`src/rtl/vga_sync_gen.sv`:
```
`timescale 1ns/1ps
// vga_sync_gen
//   Turns the upstream horizontal pixel count (0..H_TOTAL-1) into registered
//   VGA timing for 800x600@60 Hz. It keeps its own vertical line counter.
//   Every output lands one clk after the count value it decodes.
//
// Optional feature macro: VGA_TEST_PATTERN_EN
//   Defined   : rgb shows 8 vertical colour bars inside the active area.
//   Undefined : rgb is tied to 12'h000 and no pattern logic is built.
//
// Ports
//   clk         in   pixel clock (40 MHz)
//   rst         in   synchronous, active-high reset
//   count[10:0] in   horizontal pixel count from the upstream counter
//   hsync       out  horizontal sync, polarity set by SYNC_POS
//   vsync       out  vertical sync, polarity set by SYNC_POS
//   de          out  display enable, high inside the active region
//   x[10:0]     out  pixel column; holds its last value while de=0
//   y[9:0]      out  pixel row; holds its last value while de=0
//   line_end    out  one-cycle pulse on the last pixel of each line
//   frame_start out  one-cycle pulse at pixel (0,0)
//   rgb[11:0]   out  4:4:4 pixel colour
module vga_sync_gen #(
  parameter int unsigned H_ACTIVE = 800,
  parameter int unsigned H_FP     = 40,
  parameter int unsigned H_SYNC   = 128,
  parameter int unsigned H_BP     = 88,
  parameter int unsigned V_ACTIVE = 600,
  parameter int unsigned V_FP     = 1,
  parameter int unsigned V_SYNC   = 4,
  parameter int unsigned V_BP     = 23,
  parameter int unsigned SYNC_POS = 1
) (
  input  logic        clk,
  input  logic        rst,
  input  logic [10:0] count,
  output logic        hsync,
  output logic        vsync,
  output logic        de,
  output logic [10:0] x,
  output logic [9:0]  y,
  output logic        line_end,
  output logic        frame_start,
  output logic [11:0] rgb
);

  localparam int unsigned H_TOTAL = H_ACTIVE + H_FP + H_SYNC + H_BP;
  localparam int unsigned V_TOTAL = V_ACTIVE + V_FP + V_SYNC + V_BP;

  localparam logic [10:0] HA     = 11'(H_ACTIVE);
  localparam logic [10:0] HS_BEG = 11'(H_ACTIVE + H_FP);
  localparam logic [10:0] HS_END = 11'(H_ACTIVE + H_FP + H_SYNC);
  localparam logic [10:0] H_LAST = 11'(H_TOTAL - 1);
  localparam logic [9:0]  VA     = 10'(V_ACTIVE);
  localparam logic [9:0]  VS_BEG = 10'(V_ACTIVE + V_FP);
  localparam logic [9:0]  VS_END = 10'(V_ACTIVE + V_FP + V_SYNC);
  localparam logic [9:0]  V_LAST = 10'(V_TOTAL - 1);

  localparam logic SYNC_ACT = (SYNC_POS != 0);

  logic [9:0]  v_cnt_q, v_cnt_d;
  logic        hsync_q, hsync_d;
  logic        vsync_q, vsync_d;
  logic        de_q, de_d;
  logic [10:0] x_q, x_d;
  logic [9:0]  y_q, y_d;
  logic        line_end_q, line_end_d;
  logic        frame_start_q, frame_start_d;

  logic h_active, v_active, hs_win, vs_win;

  // Every horizontal window decoded here lies below H_TOTAL. So an
  // out-of-range count (>= H_TOTAL) decodes as blanked, with no sync and no
  // pulses, and leaves v_cnt alone without any explicit range check.
  always_comb begin
    h_active      = (count < HA);
    hs_win        = (count >= HS_BEG) && (count < HS_END);
    v_active      = (v_cnt_q < VA);
    vs_win        = (v_cnt_q >= VS_BEG) && (v_cnt_q < VS_END);

    de_d          = h_active & v_active;
    hsync_d       = hs_win ? SYNC_ACT : ~SYNC_ACT;
    vsync_d       = vs_win ? SYNC_ACT : ~SYNC_ACT;
    line_end_d    = (count == H_LAST);
    frame_start_d = (count == 11'd0) && (v_cnt_q == 10'd0);
    x_d           = de_d ? count   : x_q;
    y_d           = de_d ? v_cnt_q : y_q;

    v_cnt_d = v_cnt_q;
    if (line_end_d)
      v_cnt_d = (v_cnt_q == V_LAST) ? 10'd0 : v_cnt_q + 10'd1;
  end

  always_ff @(posedge clk) begin
    if (rst) begin
      v_cnt_q       <= '0;
      hsync_q       <= ~SYNC_ACT;
      vsync_q       <= ~SYNC_ACT;
      de_q          <= 1'b0;
      x_q           <= '0;
      y_q           <= '0;
      line_end_q    <= 1'b0;
      frame_start_q <= 1'b0;
    end else begin
      v_cnt_q       <= v_cnt_d;
      hsync_q       <= hsync_d;
      vsync_q       <= vsync_d;
      de_q          <= de_d;
      x_q           <= x_d;
      y_q           <= y_d;
      line_end_q    <= line_end_d;
      frame_start_q <= frame_start_d;
    end
  end

  assign hsync       = hsync_q;
  assign vsync       = vsync_q;
  assign de          = de_q;
  assign x           = x_q;
  assign y           = y_q;
  assign line_end    = line_end_q;
  assign frame_start = frame_start_q;

`ifdef VGA_TEST_PATTERN_EN
  localparam int unsigned BAR_W = H_ACTIVE / 8;

  logic [2:0]  bar;
  logic [11:0] rgb_q, rgb_d;

  // The bar index comes from threshold compares, so no divider is needed.
  // Each bar lights R, G and B fully or not at all. The order is white,
  // yellow, cyan, green, magenta, red, blue, black.
  always_comb begin
    bar = 3'd0;
    for (int i = 1; i < 8; i++)
      if (count >= 11'(i * BAR_W)) bar = 3'(i);
    rgb_d = 12'h000;
    if (de_d) begin
      case (bar)
        3'd0:    rgb_d = 12'hFFF;
        3'd1:    rgb_d = 12'hFF0;
        3'd2:    rgb_d = 12'h0FF;
        3'd3:    rgb_d = 12'h0F0;
        3'd4:    rgb_d = 12'hF0F;
        3'd5:    rgb_d = 12'hF00;
        3'd6:    rgb_d = 12'h00F;
        default: rgb_d = 12'h000;
      endcase
    end
  end

  always_ff @(posedge clk) begin
    if (rst) rgb_q <= '0;
    else     rgb_q <= rgb_d;
  end

  assign rgb = rgb_q;
`else
  assign rgb = 12'h000;
`endif

endmodule
```
`config.mk`:
```
export PLATFORM = asap7
export DESIGN_NAME = vga_sync_gen
export DESIGN_NICKNAME = d
export VERILOG_FILES = /design/src/rtl/vga_sync_gen.sv
export SDC_FILE = /design/constraint.sdc
export NUM_CORES = 1
export LEC_CHECK = 0
export BUFFER_PORTS_ARGS = -buffer_cell BUFx3_ASAP7_75t_R
export CAP_MARGIN = 10
export CORE_MARGIN = 1.5
export CORE_UTILIZATION = 55
export CORNER = BC
export CTS_CLUSTER_DIAMETER = 40
export CTS_CLUSTER_SIZE = 25
export DETAILED_ROUTE_END_ITERATION = 8
export GPL_ROUTABILITY_DRIVEN = 0
export PLACE_DENSITY_LB_ADDON = 0.2
export SLEW_MARGIN = 20
export SYNTH_ARGS = -nofsm -noshare
export SYNTH_HDL_FRONTEND = slang
export SYNTH_SLANG_ARGS = --single-unit
```
`constraint.sdc`:
```
# times in ps, capacitances in fF
create_clock -name clk -period 510 [get_ports clk]
set_clock_uncertainty 5 [all_clocks]
set_input_delay 51 -clock clk [delete_from_list [all_inputs] [get_ports clk]]
set_output_delay 51 -clock clk [all_outputs]
set_load 1 [all_outputs]
```
=== Word-level counts from Yosys, hierarchy flattened ===
Index checks and enable logic that the tools add are counted.

* Logic and storage cells: 26
* Bits in registers: 36

* Order comparisons: 6
* Bitwise logic cells: 1
* Reduce and logical (&&, ||, !) cells: 5
* Muxes and demuxes: 3
* Equality and inequality tests: 2
* Add/sub/neg operators: 1

{| class="wikitable"
|+ Operator list
! kind !! count
|-
| 11-bit by 10-bit less-than comparator with 1-bit output, second input constant || 2
|-
| 10-bit less-than comparator, second input constant || 2
|-
| 11-bit == test, second input constant || 1
|-
| 11-bit by 10-bit >= comparator with 1-bit output, second input constant || 1
|-
| 11-bit zero test || 1
|-
| 10-bit by 1-bit adder with 10-bit output, second input constant || 1
|-
| 10-bit == test, second input constant || 1
|-
| 10-bit >= comparator, second input constant || 1
|-
| 10-bit zero test || 1
|-
| 10-bit 2-to-1 mux || 1
|-
| 1-bit logical AND || 3
|-
| 1-bit 2-to-1 mux || 2
|-
| 1-bit bitwise AND || 1
|}

=== Longest topological paths before layout ===
Gate-level depths: netlist of the first run.

* Word-level depth: 3
* Depth in mapped cells: 7
* Mapped depth without buffers: 5

=== Worst setup path before layout of the first run ===
OpenSTA, ideal clock, no wires.

* Path kind: input port to flip-flop
* Start point: input port count[9]
* End point: register v_cnt_q[9]
* Buffers on the path: 2
* Stages: 7
* Arrival: 207.4 ps
* Setup slack: 282.5 ps
* Path through: OR4x1 OR5x1 BUFx3 OR5x1 BUFx6f OAI21x1 AND3x2

* Word-level cells in the longest chain between the ends: 1

{| class="wikitable"
|+ Ends and longest elaborated chain
! item !! line !! text
|-
| from (decl) || 36 || <nowiki>input logic [10:0] count,</nowiki>
|-
| 11-bit == test || 84 || <nowiki>line_end_d = (count == H_LAST);</nowiki>
|-
| to (signal assigned) || 105 || <nowiki>v_cnt_q <= v_cnt_d;</nowiki>
|-
| to (decl) || 61 || <nowiki>logic [9:0] v_cnt_q, v_cnt_d;</nowiki>
|}

No other way between the ends.
A chain may end at the register's enable or synchronous reset.

=== Worst setup path in the final report of the first run ===
* Start point: register v_cnt_q[3]
* End point: register y_q[3], in the netlist y[3]

* Word-level cells in the longest chain between the ends: 2

{| class="wikitable"
|+ Ends and longest elaborated chain
! item !! line !! text
|-
| 10-bit less-than comparator || 78 || <nowiki>v_active = (v_cnt_q < VA);</nowiki>
|-
| 1-bit bitwise AND || 81 || <nowiki>de_d = h_active & v_active;</nowiki>
|-
| to (signal assigned) || 110 || <nowiki>y_q <= y_d;</nowiki>
|-
| to (decl) || 66 || <nowiki>logic [9:0] y_q, y_d;</nowiki>
|}

Parallel ways exist; a longest one is shown, timed or not.

==> results of run 1 <==
[stage by stage]
stage               hold WS (ps)  cells  setup slack [ps]  util (%)  total power [mW]
floorplan                   35.2    216               282         -             0.136
global placement            36.4    275               254      65.0             0.146
detailed placement          36.9    275               252      65.0             0.146
CTS                         15.4    283               265      67.6             0.235
global route                13.7    283               254      67.6             0.241
finish                      16.1    283               264      67.6             0.234
[cells in the final DEF, fill, tap and decap left out, drive strengths merged]
master / instances
AND2: 4
AND3: 6
AND4: 1
AND5: 1
AO21: 1
AOI21: 1
AOI211: 1
BUF: 45
DFFHQN: 36
INV: 39
NAND2: 18
NAND3: 1
NOR2: 2
NOR3: 1
OA21: 1
OA211: 23
OAI21: 7
OR2: 10
OR3: 9
OR4: 7
OR5: 6
TIELO: 12
XNOR2: 3
[critical path: stages (launching register included)]
cell and delay (ps):
DFFHQNx1 62, OAI21x1 16, AND5x1 37, NOR3x1 67, NAND2x1 22, OA211x2 22
[per-layer routing]
layer | part of all wire [%] | global-route usage, %
M6 | 0 | 0
M7 | 0 | 0
M2 | 42 | 13.7
M5 | 7.4 | 3.34
M3 | 40 | 9.07
M4 | 9.9 | 2.85
[state kept, by name, indices dropped and copies added, names as in the netlist]
register / cells
hsync: 1
vsync: 1
line_end: 1
frame_start: 1
x: 11
y: 10
de: 1
v_cnt_q: 10
[area by class of cell]
| cell class | instances | area, sq um | area share (%) |
|---|---|---|---|
| clock buffer | 7 | 1.04 | 3.53 |
| clock inverter | 1 | 0.0729 | 0.249 |
| inverter | 38 | 1.66 | 5.67 |
| multi-input combinational | 103 | 10.8 | 36.8 |
| sequential | 36 | 10.5 | 35.8 |
| tap | 48 | 1.40 | 4.77 |
| tie | 12 | 0.525 | 1.79 |
| timing repair buffer | 38 | 3.32 | 11.3 |
[how the worst max path moves through the flow]
stage / slack (ps) / endpoint / cells after the start / from
3_5_place_dp: 252 / v_cnt_q[9]$_SDFFE_PP0P_ / 6 / count[9]
6_report: 264 / y[3]$_SDFFE_PP0P_ / 5 / v_cnt_q[3]$_SDFFE_PP0P_
3_3_place_gp: 254 / v_cnt_q[9]$_SDFFE_PP0P_ / 6 / count[9]
2_1_floorplan: 282 / v_cnt_q[9]$_SDFFE_PP0P_ / 7 / count[9]
4_1_cts: 265 / y[3]$_SDFFE_PP0P_ / 5 / v_cnt_q[3]$_SDFFE_PP0P_
5_1_grt: 254 / y[3]$_SDFFE_PP0P_ / 5 / v_cnt_q[3]$_SDFFE_PP0P_
[cell families (layout without fill, tap and decap cells)]
kind of cell / Yosys count / count (layout) / synth area share [%]
simple gates: 66 / 66 / 25.3
xor+xnor: 3 / 3 / 1.92
flops: 36 / 36 / 41.9
compound gates: 34 / 34 / 15.9
other cells: 1 / 12 / 0.174
buf+inv: 65 / 84 / 14.9
[Yosys cell counts, types with 2 or more instances]
library cell / count
BUFx2: 24
OR3x1: 9
AND3x1: 5
INVx1: 38
OR4x1: 4
OR4x2: 3
DFFHQNx1: 36
AND2x2: 4
NOR2x1: 2
OAI21x1: 7
BUFx3: 2
OR2x2: 9
XNOR2x2: 3
OR5x1: 6
NAND2x1: 18
OA211x2: 23
[power breakdown]
group          internal [mW]  total, mW  switching, mW
Sequential             0.111      0.112        0.00138
Combinational         0.0161     0.0298         0.0138
Clock                 0.0536     0.0920         0.0384
Total                  0.180      0.234         0.0536
==> results.yml, run 1 <==
floorplanning:
  fp.coreArea_sq_um: 43.4
  rows: 24
  ios: 51
  die-height_um: 9.75
  die_area_sq_um: 95.1
  start_util_pct: 57.8
  die_width_um: 9.75
setup_path:
  endpoint_kind: "register"
  arrival_ps: 272
  rr_startpoint: "v_cnt_q[3]$_SDFFE_PP0P_"
  crit_type: "reg -> reg"
  crit_path_start_kind: "register"
  cp.required_ps: 536
  rrSetupSlack_ps: 264
  crit_fanout: 29
  rr_endpoint: "y[3]$_SDFFE_PP0P_"
  reg2reg_depth: 5
yosys:
  yosys-top-cells-area: "DFFHQNx1 42%, OA211x2 11%, BUFx2 7.0%, INVx1 6.6%, NAND2x1 6.3%"
  synth-main-ff-cell: "DFFHQNx1"
  synth_largest_area_cell: "DFFHQNx1"
  yosys_warnings: 1
  syn_inst: 205
  yosysTopAreaCellShare_pct: 41.9
  ys_seq_area_share_pct: 41.9
  synth_cell_type_count: 28
  async_flop_share_pct: 0
  netlist_area_sq_um: 25.1
  avgSynthCellArea_sq_um: 0.122
  synth-seq-cells: 36
routing:
  drc: 0
  first_pass_iters: 4
  routed_via_density: 5.92
  route.vias.total: 1675
  wl_m2_um: 188
  wl_m3_um: 178
  route.m4.wl_um: 44
  wl_per_cell_um: 1.57
  ant_nets: 0
  wl_um: 444
  drtIter0Drc: 22
clock_tree:
  numCtsBuffers: 5
  clockBufferDepth: 2
  cts_tree: "built"
  cts_setup_buffers: 0
  clock_latency_ps: 39
  cts_hold_buf: 0
  h-tree-depth: 2
  clk_pin_slew_worst_paths_ps: 26
  root_buffer: "BUFx2"
  cts.sinks: 36
  cts-resized-gates: 0
place:
  hpwlAfterDp_um: 344
  dpl_cell_area_sq_um: 28.2
  numPortBuffers: 38
timing:
  tightestPinTransition_ps: 155
  hold_viol_final: 0
  finalSetupTns_ps: 0
  max_freq_mhz: 4060
  maxSlewHeadroom_pct: 51.5
  final-setup-viol-count: 0
  rsz0062_at_grt: "false"
  fin_crit_ps: 246
  timing.final.crit_share_pct: 48.3
  finalMaxSlewViolations: 0
min_path:
  worstHoldEndpoint: "line_end$_SDFF_PP0_"
  hp-start: "rst"
  min_path_cells: 2
  hp-class: "in -> reg"
power:
  power_density_nw_per_um2: 7970
  p_leak_nw: 18.2
  irDropWorstVdd_mv: 2.06
global_routing:
  grt.total_usage_pct: 5.85
  grt_pass1_wl_um: 722
  grt_max_degree: 30
  grt_pass1_vias: 1493
  overflow: 0
layout:
  fill_cells: 250
  nNetsFinal: 247
  design_area_sq_um: 29.3
  n_antenna_cell: 0
  syn2layout_area_growth_pct: 16.9
  layout-drive-gt1-share_pct: 39.1
run:
  max_cap_viol_count: 0
run_status:
  outcome: "finished clean"
Note: power is estimated with default switching activity, not from simulation.
==> run 2: changes to the inputs <==
--- a/config.mk
+++ b/config.mk
@@ -8,7 +8,7 @@
 export BUFFER_PORTS_ARGS = -buffer_cell BUFx3_ASAP7_75t_R
 export CAP_MARGIN = 10
 export CORE_MARGIN = 1.5
-export CORE_UTILIZATION = 55
+export CORE_UTILIZATION = 53
 export CORNER = BC
 export CTS_CLUSTER_DIAMETER = 40
 export CTS_CLUSTER_SIZE = 25
==> constraint.sdc (replaced) <==
# times in ps, capacitances in fF
create_clock -name clk -period 255 [get_ports clk]
set_clock_uncertainty 5 [all_clocks]
set_input_delay 25.5 -clock clk [delete_from_list [all_inputs] [get_ports clk]]
set_output_delay 25.5 -clock clk [all_outputs]
set_load 1 [all_outputs]
==> results.yml, run 2 (synthesis gave the netlist of run 1 again) <==
routing:
  drtIter0Drc: 36
  wl_per_cell_um: 1.54
  routed_via_density: 5.95
  ant_nets: 0
  first_pass_iters: 3
  wl_um: 451
  drc: 0
  route.vias.total: 1742
timing:
  max_freq_mhz: 4890
  hold_viol_final: 0
  fin_crit_ps: 205
  finalMaxSlewViolations: 0
  maxSlewHeadroom_pct: 66.6
  final-setup-viol-count: 0
  hold_slack_ps: 3.36
  finalSetupTns_ps: 0
  rsz0062_at_grt: "false"
  timing.final.crit_share_pct: 80.2
  tightestPinTransition_ps: 107
setup_path:
  slowest_stage: "DFFHQNx1"
  worstPathCellList: "INVx1 -> AND5x1 -> OR3x1 -> OR2x4 -> OA211x2"
  reg2reg_depth: 5
  crit_start: "v_cnt_q[9]$_SDFFE_PP0P_"
  crit_fanout: 12
  crit_type: "reg -> reg"
  arrival_ps: 230
  cp.required_ps: 281
  endpoint_kind: "register"
  crit_path_start_kind: "register"
  rr_startpoint: "v_cnt_q[9]$_SDFFE_PP0P_"
  max_stage_delay_ps: 49
clock_tree:
  clockBufferDepth: 2
  cts.sinks: 36
  h-tree-depth: 2
  numCtsBuffers: 5
  clock_latency_ps: 38
  cts_tree: "built"
  clk_pin_slew_worst_paths_ps: 25
  root_buffer: "BUFx2"
floorplanning:
  die_width_um: 9.88
  fp.coreArea_sq_um: 46.3
  die_area_sq_um: 97.6
  start_util_pct: 54.2
  rows: 25
  ios: 51
  die-height_um: 9.88
place:
  hpwlAfterDp_um: 353
  numPortBuffers: 38
min_path:
  hp-start: "rst"
  min_path_cells: 3
  hp-class: "in -> reg"
global_routing:
  overflow: 0
  grt_max_degree: 28
  grt_pass1_wl_um: 726
  grt_pass1_vias: 1587
  grt.total_usage_pct: 5.74
layout:
  final_common_cell: "BUFx3"
  largest_reg_flops: 11
  fill_cells: 265
  n_antenna_cell: 0
  syn2layout_area_growth_pct: 20.1
  layout-drive-gt1-share_pct: 41.2
  final_cell_mix: "44 x BUFx3, 38 x INVx1, 36 x DFFHQNx1"
  nNetsFinal: 256
run_status:
  outcome: "finished clean"
power:
  p_leak_nw: 19.3
  irDropWorstVdd_mv: 4.93
  power_density_nw_per_um2: 15300
run:
  max_cap_viol_count: 0
## run 2: cell count changes in the layout (fill, tap and decap cells not counted)
cell / delta
BUFx6f: +1
BUFx2: +2
BUFx3: +6
INVx3: -1
## run 2: worst paths after layout
path,endpoint,slack [ps]
min,line_end$_SDFF_PP0_,3
max,x[9]$_SDFFE_PP0P_,50
max reg2reg,x[9]$_SDFFE_PP0P_,50
min reg2reg,x[10]$_SDFFE_PP0P_,37
## run 2: area by class of cell
class | instances | area (sq um) | area share [%]
Multi-Input combinational cell | 103 | 10.8 | 35.9
Sequential cell | 36 | 10.5 | 34.8
Timing Repair Buffer | 47 | 4.14 | 13.7
Inverter | 38 | 1.66 | 5.52
Tap cell | 50 | 1.46 | 4.84
Clock buffer | 7 | 1.04 | 3.44
Tie cell | 12 | 0.525 | 1.74
## run 2: power breakdown
group	internal, mW	switching, mW	total, mW
clock	0.105	0.0711	0.176
combinational	0.0325	0.0279	0.0605
sequential	0.221	0.00270	0.224
total	0.358	0.102	0.460
## run 2: worst max-delay path: cells and delay by family (launching register included)
family,cells,cell delay (ps)
AND/OR/NAND/NOR,3,103
flip-flops,1,49
buffers and inverters,1,20
AO/OA/AOI/OAI,1,19
## run 2: routing by layer
layer	share of wire, %	GRT usage, %	wire (um)
M4	9.3	2.83	42
M7	0	0	0
M3	45	10.7	204
M5	7.5	2.72	34
M6	0	0	0
M2	38	11.9	170
## run 2: stage by stage
stage | cell area [sq um] | total power, mW | instances | setup WS (ps) | util, %
2_1_floorplan | 25.6 | 0.272 | 216 | 52.9 | -
3_3_place_gp | 28.9 | 0.292 | 284 | 41.8 | 62.5
3_5_place_dp | 28.9 | 0.292 | 284 | 40.4 | 62.5
4_1_cts | 30.0 | 0.461 | 292 | 50.7 | 64.9
5_1_grt | 30.1 | 0.473 | 293 | 42.9 | 65.1
6_report | 30.1 | 0.460 | 293 | 50.5 | 65.1
## run 2: repair_timing
item | CTS | global route
hold endpoints to repair | 2 | 1
hold buffers | 1 | 1
setup buffers | 0 | 0
resized for setup | 0 | 0
==> run 3: changes to the inputs <==
--- a/config.mk
+++ b/config.mk
@@ -5,10 +5,11 @@
 export SDC_FILE = /design/constraint.sdc
 export NUM_CORES = 1
 export LEC_CHECK = 0
+export ABC_AREA = 1
 export BUFFER_PORTS_ARGS = -buffer_cell BUFx3_ASAP7_75t_R
 export CAP_MARGIN = 10
 export CORE_MARGIN = 1.5
-export CORE_UTILIZATION = 53
+export CORE_UTILIZATION = 50
 export CORNER = BC
 export CTS_CLUSTER_DIAMETER = 40
 export CTS_CLUSTER_SIZE = 25
==> constraint.sdc (replaced) <==
# times in ps, capacitances in fF
create_clock -name clk -period 170 [get_ports clk]
set_clock_uncertainty 5 [all_clocks]
set_input_delay 17 -clock clk [delete_from_list [all_inputs] [get_ports clk]]
set_output_delay 17 -clock clk [all_outputs]
set_load 1 [all_outputs]
==> results.yml, run 3 <==
yosys:
  yosysTopAreaCellShare_pct: 32.7
  yosys_warnings: 1
  avgSynthCellArea_sq_um: 0.125
  ys_seq_area_share_pct: 32.7
  async_flop_share_pct: 0
  yosys-top-cells-area: "DFFHQNx1 33%, NOR2x2 9.5%, OAI21x1 9.1%, AND2x4 8.6%, INVx1 6.0%"
  synth_cell_type_count: 26
  synth_largest_area_cell: "DFFHQNx1"
  synth_common_cells: "44 x INVx1, 36 x DFFHQNx1, 25 x OAI21x1"
  synth-seq-cells: 36
  netlist_area_sq_um: 32.1
  yosysMostFrequentCell: "INVx1"
  syn_inst: 256
  synth-main-ff-cell: "DFFHQNx1"
layout:
  n_antenna_cell: 0
  nNetsFinal: 359
  fill_cells: 352
  layout-drive-gt1-share_pct: 47.8
  syn2layout_area_growth_pct: 28.4
  final_cell_mix: "68 x BUFx3, 42 x INVx1, 36 x DFFHQNx1"
  final_common_cell: "BUFx3"
  largest_reg_flops: 11
  fin_cells: 405
  final_util_pct: 65.8
routing:
  route.vias.total: 2108
  drc: 0
  wl_m2_um: 220
  drtIter0Drc: 28
  wl_um: 546
  ant_nets: 0
  first_pass_iters: 4
  routed_via_density: 5.20
  wl_per_cell_um: 1.35
  wl_m3_um: 251
  route.m4.wl_um: 42
setup_path:
  crit_fanout: 10
  arrival_ps: 194
  worst-path-buf-inv: 2
  crit_type: "reg -> reg"
  crit_path_start_kind: "register"
  endpoint_kind: "register"
  cp.required_ps: 196
  slowest_stage: "DFFHQNx1"
  cpLargestDelayFamily: "simple AND/OR/NAND/NOR gates"
  worstPathCellList: "INVx2 -> NAND2x1 -> NOR2x1 -> AOI21x1 -> NAND2x2 -> BUFx6f -> AND2x4 -> NOR2x2"
  max_stage_delay_ps: 45
run:
  max_cap_viol_count: 0
run_status:
  outcome: "finished clean"
global_routing:
  overflow: 0
  grt_pass1_vias: 2140
  grt.total_usage_pct: 5.75
  grt_max_degree: 15
  grt_pass1_wl_um: 918
power:
  irDropWorstVdd_mv: 3.90
  power_density_nw_per_um2: 17000
  p_leak_nw: 28.4
floorplanning:
  fp.coreArea_sq_um: 62.6
  ios: 51
  rows: 29
  die_width_um: 11.0
  die_area_sq_um: 121
  die-height_um: 11.0
  start_util_pct: 51.2
clock_tree:
  root_buffer: "BUFx2"
  numCtsBuffers: 5
  h-tree-depth: 2
  cts_tree: "built"
  clockBufferDepth: 2
  clk_pin_slew_worst_paths_ps: 26
  cts.sinks: 36
  clock_latency_ps: 38
timing:
  hold_viol_final: 0
  max_freq_mhz: 5940
  rsz0062_at_grt: "true"
  tightestPinTransition_ps: 51.2
  setup_ws_ps: 1.53
  final-setup-viol-count: 0
  finalMaxSlewViolations: 0
  timing.final.crit_share_pct: 99.1
  maxSlewHeadroom_pct: 84.0
  fin_crit_ps: 168
min_path:
  hp-class: "in -> reg"
place:
  preCtsSetupSlack_ps: 0.506
  dp_cells: 372
  numPortBuffers: 38
  hpwlAfterDp_um: 450
run 3: worst register-to-register path, delay by kind of cell, from the launching register on:
family / cells / stage delay, ps
AND/OR/NAND/NOR: 5 / 63
AO/OA/AOI/OAI: 1 / 17
buffers and inverters: 2 / 32
flip-flops: 1 / 45
run 3: path summary, 6_finish.rpt:
check | from | end | slack, ps | cells after the start
setup / recovery | v_cnt_q[9]$_SDFFE_PP0P_ | y[8]$_SDFFE_PP0P_ | 2 | 8
setup reg to reg | v_cnt_q[9]$_SDFFE_PP0P_ | y[8]$_SDFFE_PP0P_ | 2 | 8
hold reg to reg | y[9]$_SDFFE_PP0P_ | y[9]$_SDFFE_PP0P_ | 44 | 2
hold / removal | count[6] | x[6]$_SDFFE_PP0P_ | 2 | 4
run 3: metal layers:
metal  GRT usage, %  share of wire (%)  up-vias
M1                -                  -      930
M2             11.8                 40     1064
M3             11.4                 46       81
M4             2.43                7.7       33
M5             2.34                5.9        0
M6                0                  0        0
M7                0                  0        -
run 3: what timing repair did:
action,4_1_cts,5_1_grt
setup buffers,0,4
hold endpoints to repair,16,1
hold buffers,19,1
endpoints found under the setup margin,0,25
resized for setup,0,4
run 3: cell type report:
| cell class | count | area, sq um | share of cell area [%] |
|---|---|---|---|
| Timing Repair Buffer | 93 | 8.21 | 19.9 |
| Tap cell | 58 | 1.69 | 4.11 |
| Tie cell | 12 | 0.525 | 1.28 |
| Inverter | 50 | 2.30 | 5.60 |
| Clock inverter | 1 | 0.0729 | 0.177 |
| Clock buffer | 7 | 0.598 | 1.45 |
| Multi-Input combinational cell | 148 | 17.3 | 41.9 |
| Sequential cell | 36 | 10.5 | 25.5 |
run 3: cells by family after synthesis:
group	share of synthesized area, %
and+or+nand+nor	38.9
buffers and inverters	13.3
AOI/OAI and AO/OA	14.4
DFF	32.7
xor gates and xnor gates	0.500
other	0.136
run 3: per-stage QoR:
step	hold slack [ps]	setup TNS [ps]	power, mW	cell area [sq um]
2_1_floorplan	16.6	-130	0.480	32.5
3_3_place_gp	28.8	0	0.516	38.5
3_5_place_dp	28.9	0	0.517	38.5
4_1_cts	0.725	0	0.700	40.6
5_1_grt	-0.326	-87.2	0.720	41.2
6_report	1.57	0	0.698	41.2
run 3: where the power goes:
| group | switching, mW | total [mW] | internal, mW |
|---|---|---|---|
| clock | 0.111 | 0.182 | 0.0712 |
| sequential | 0.00932 | 0.342 | 0.333 |
| combinational | 0.0824 | 0.173 | 0.0909 |
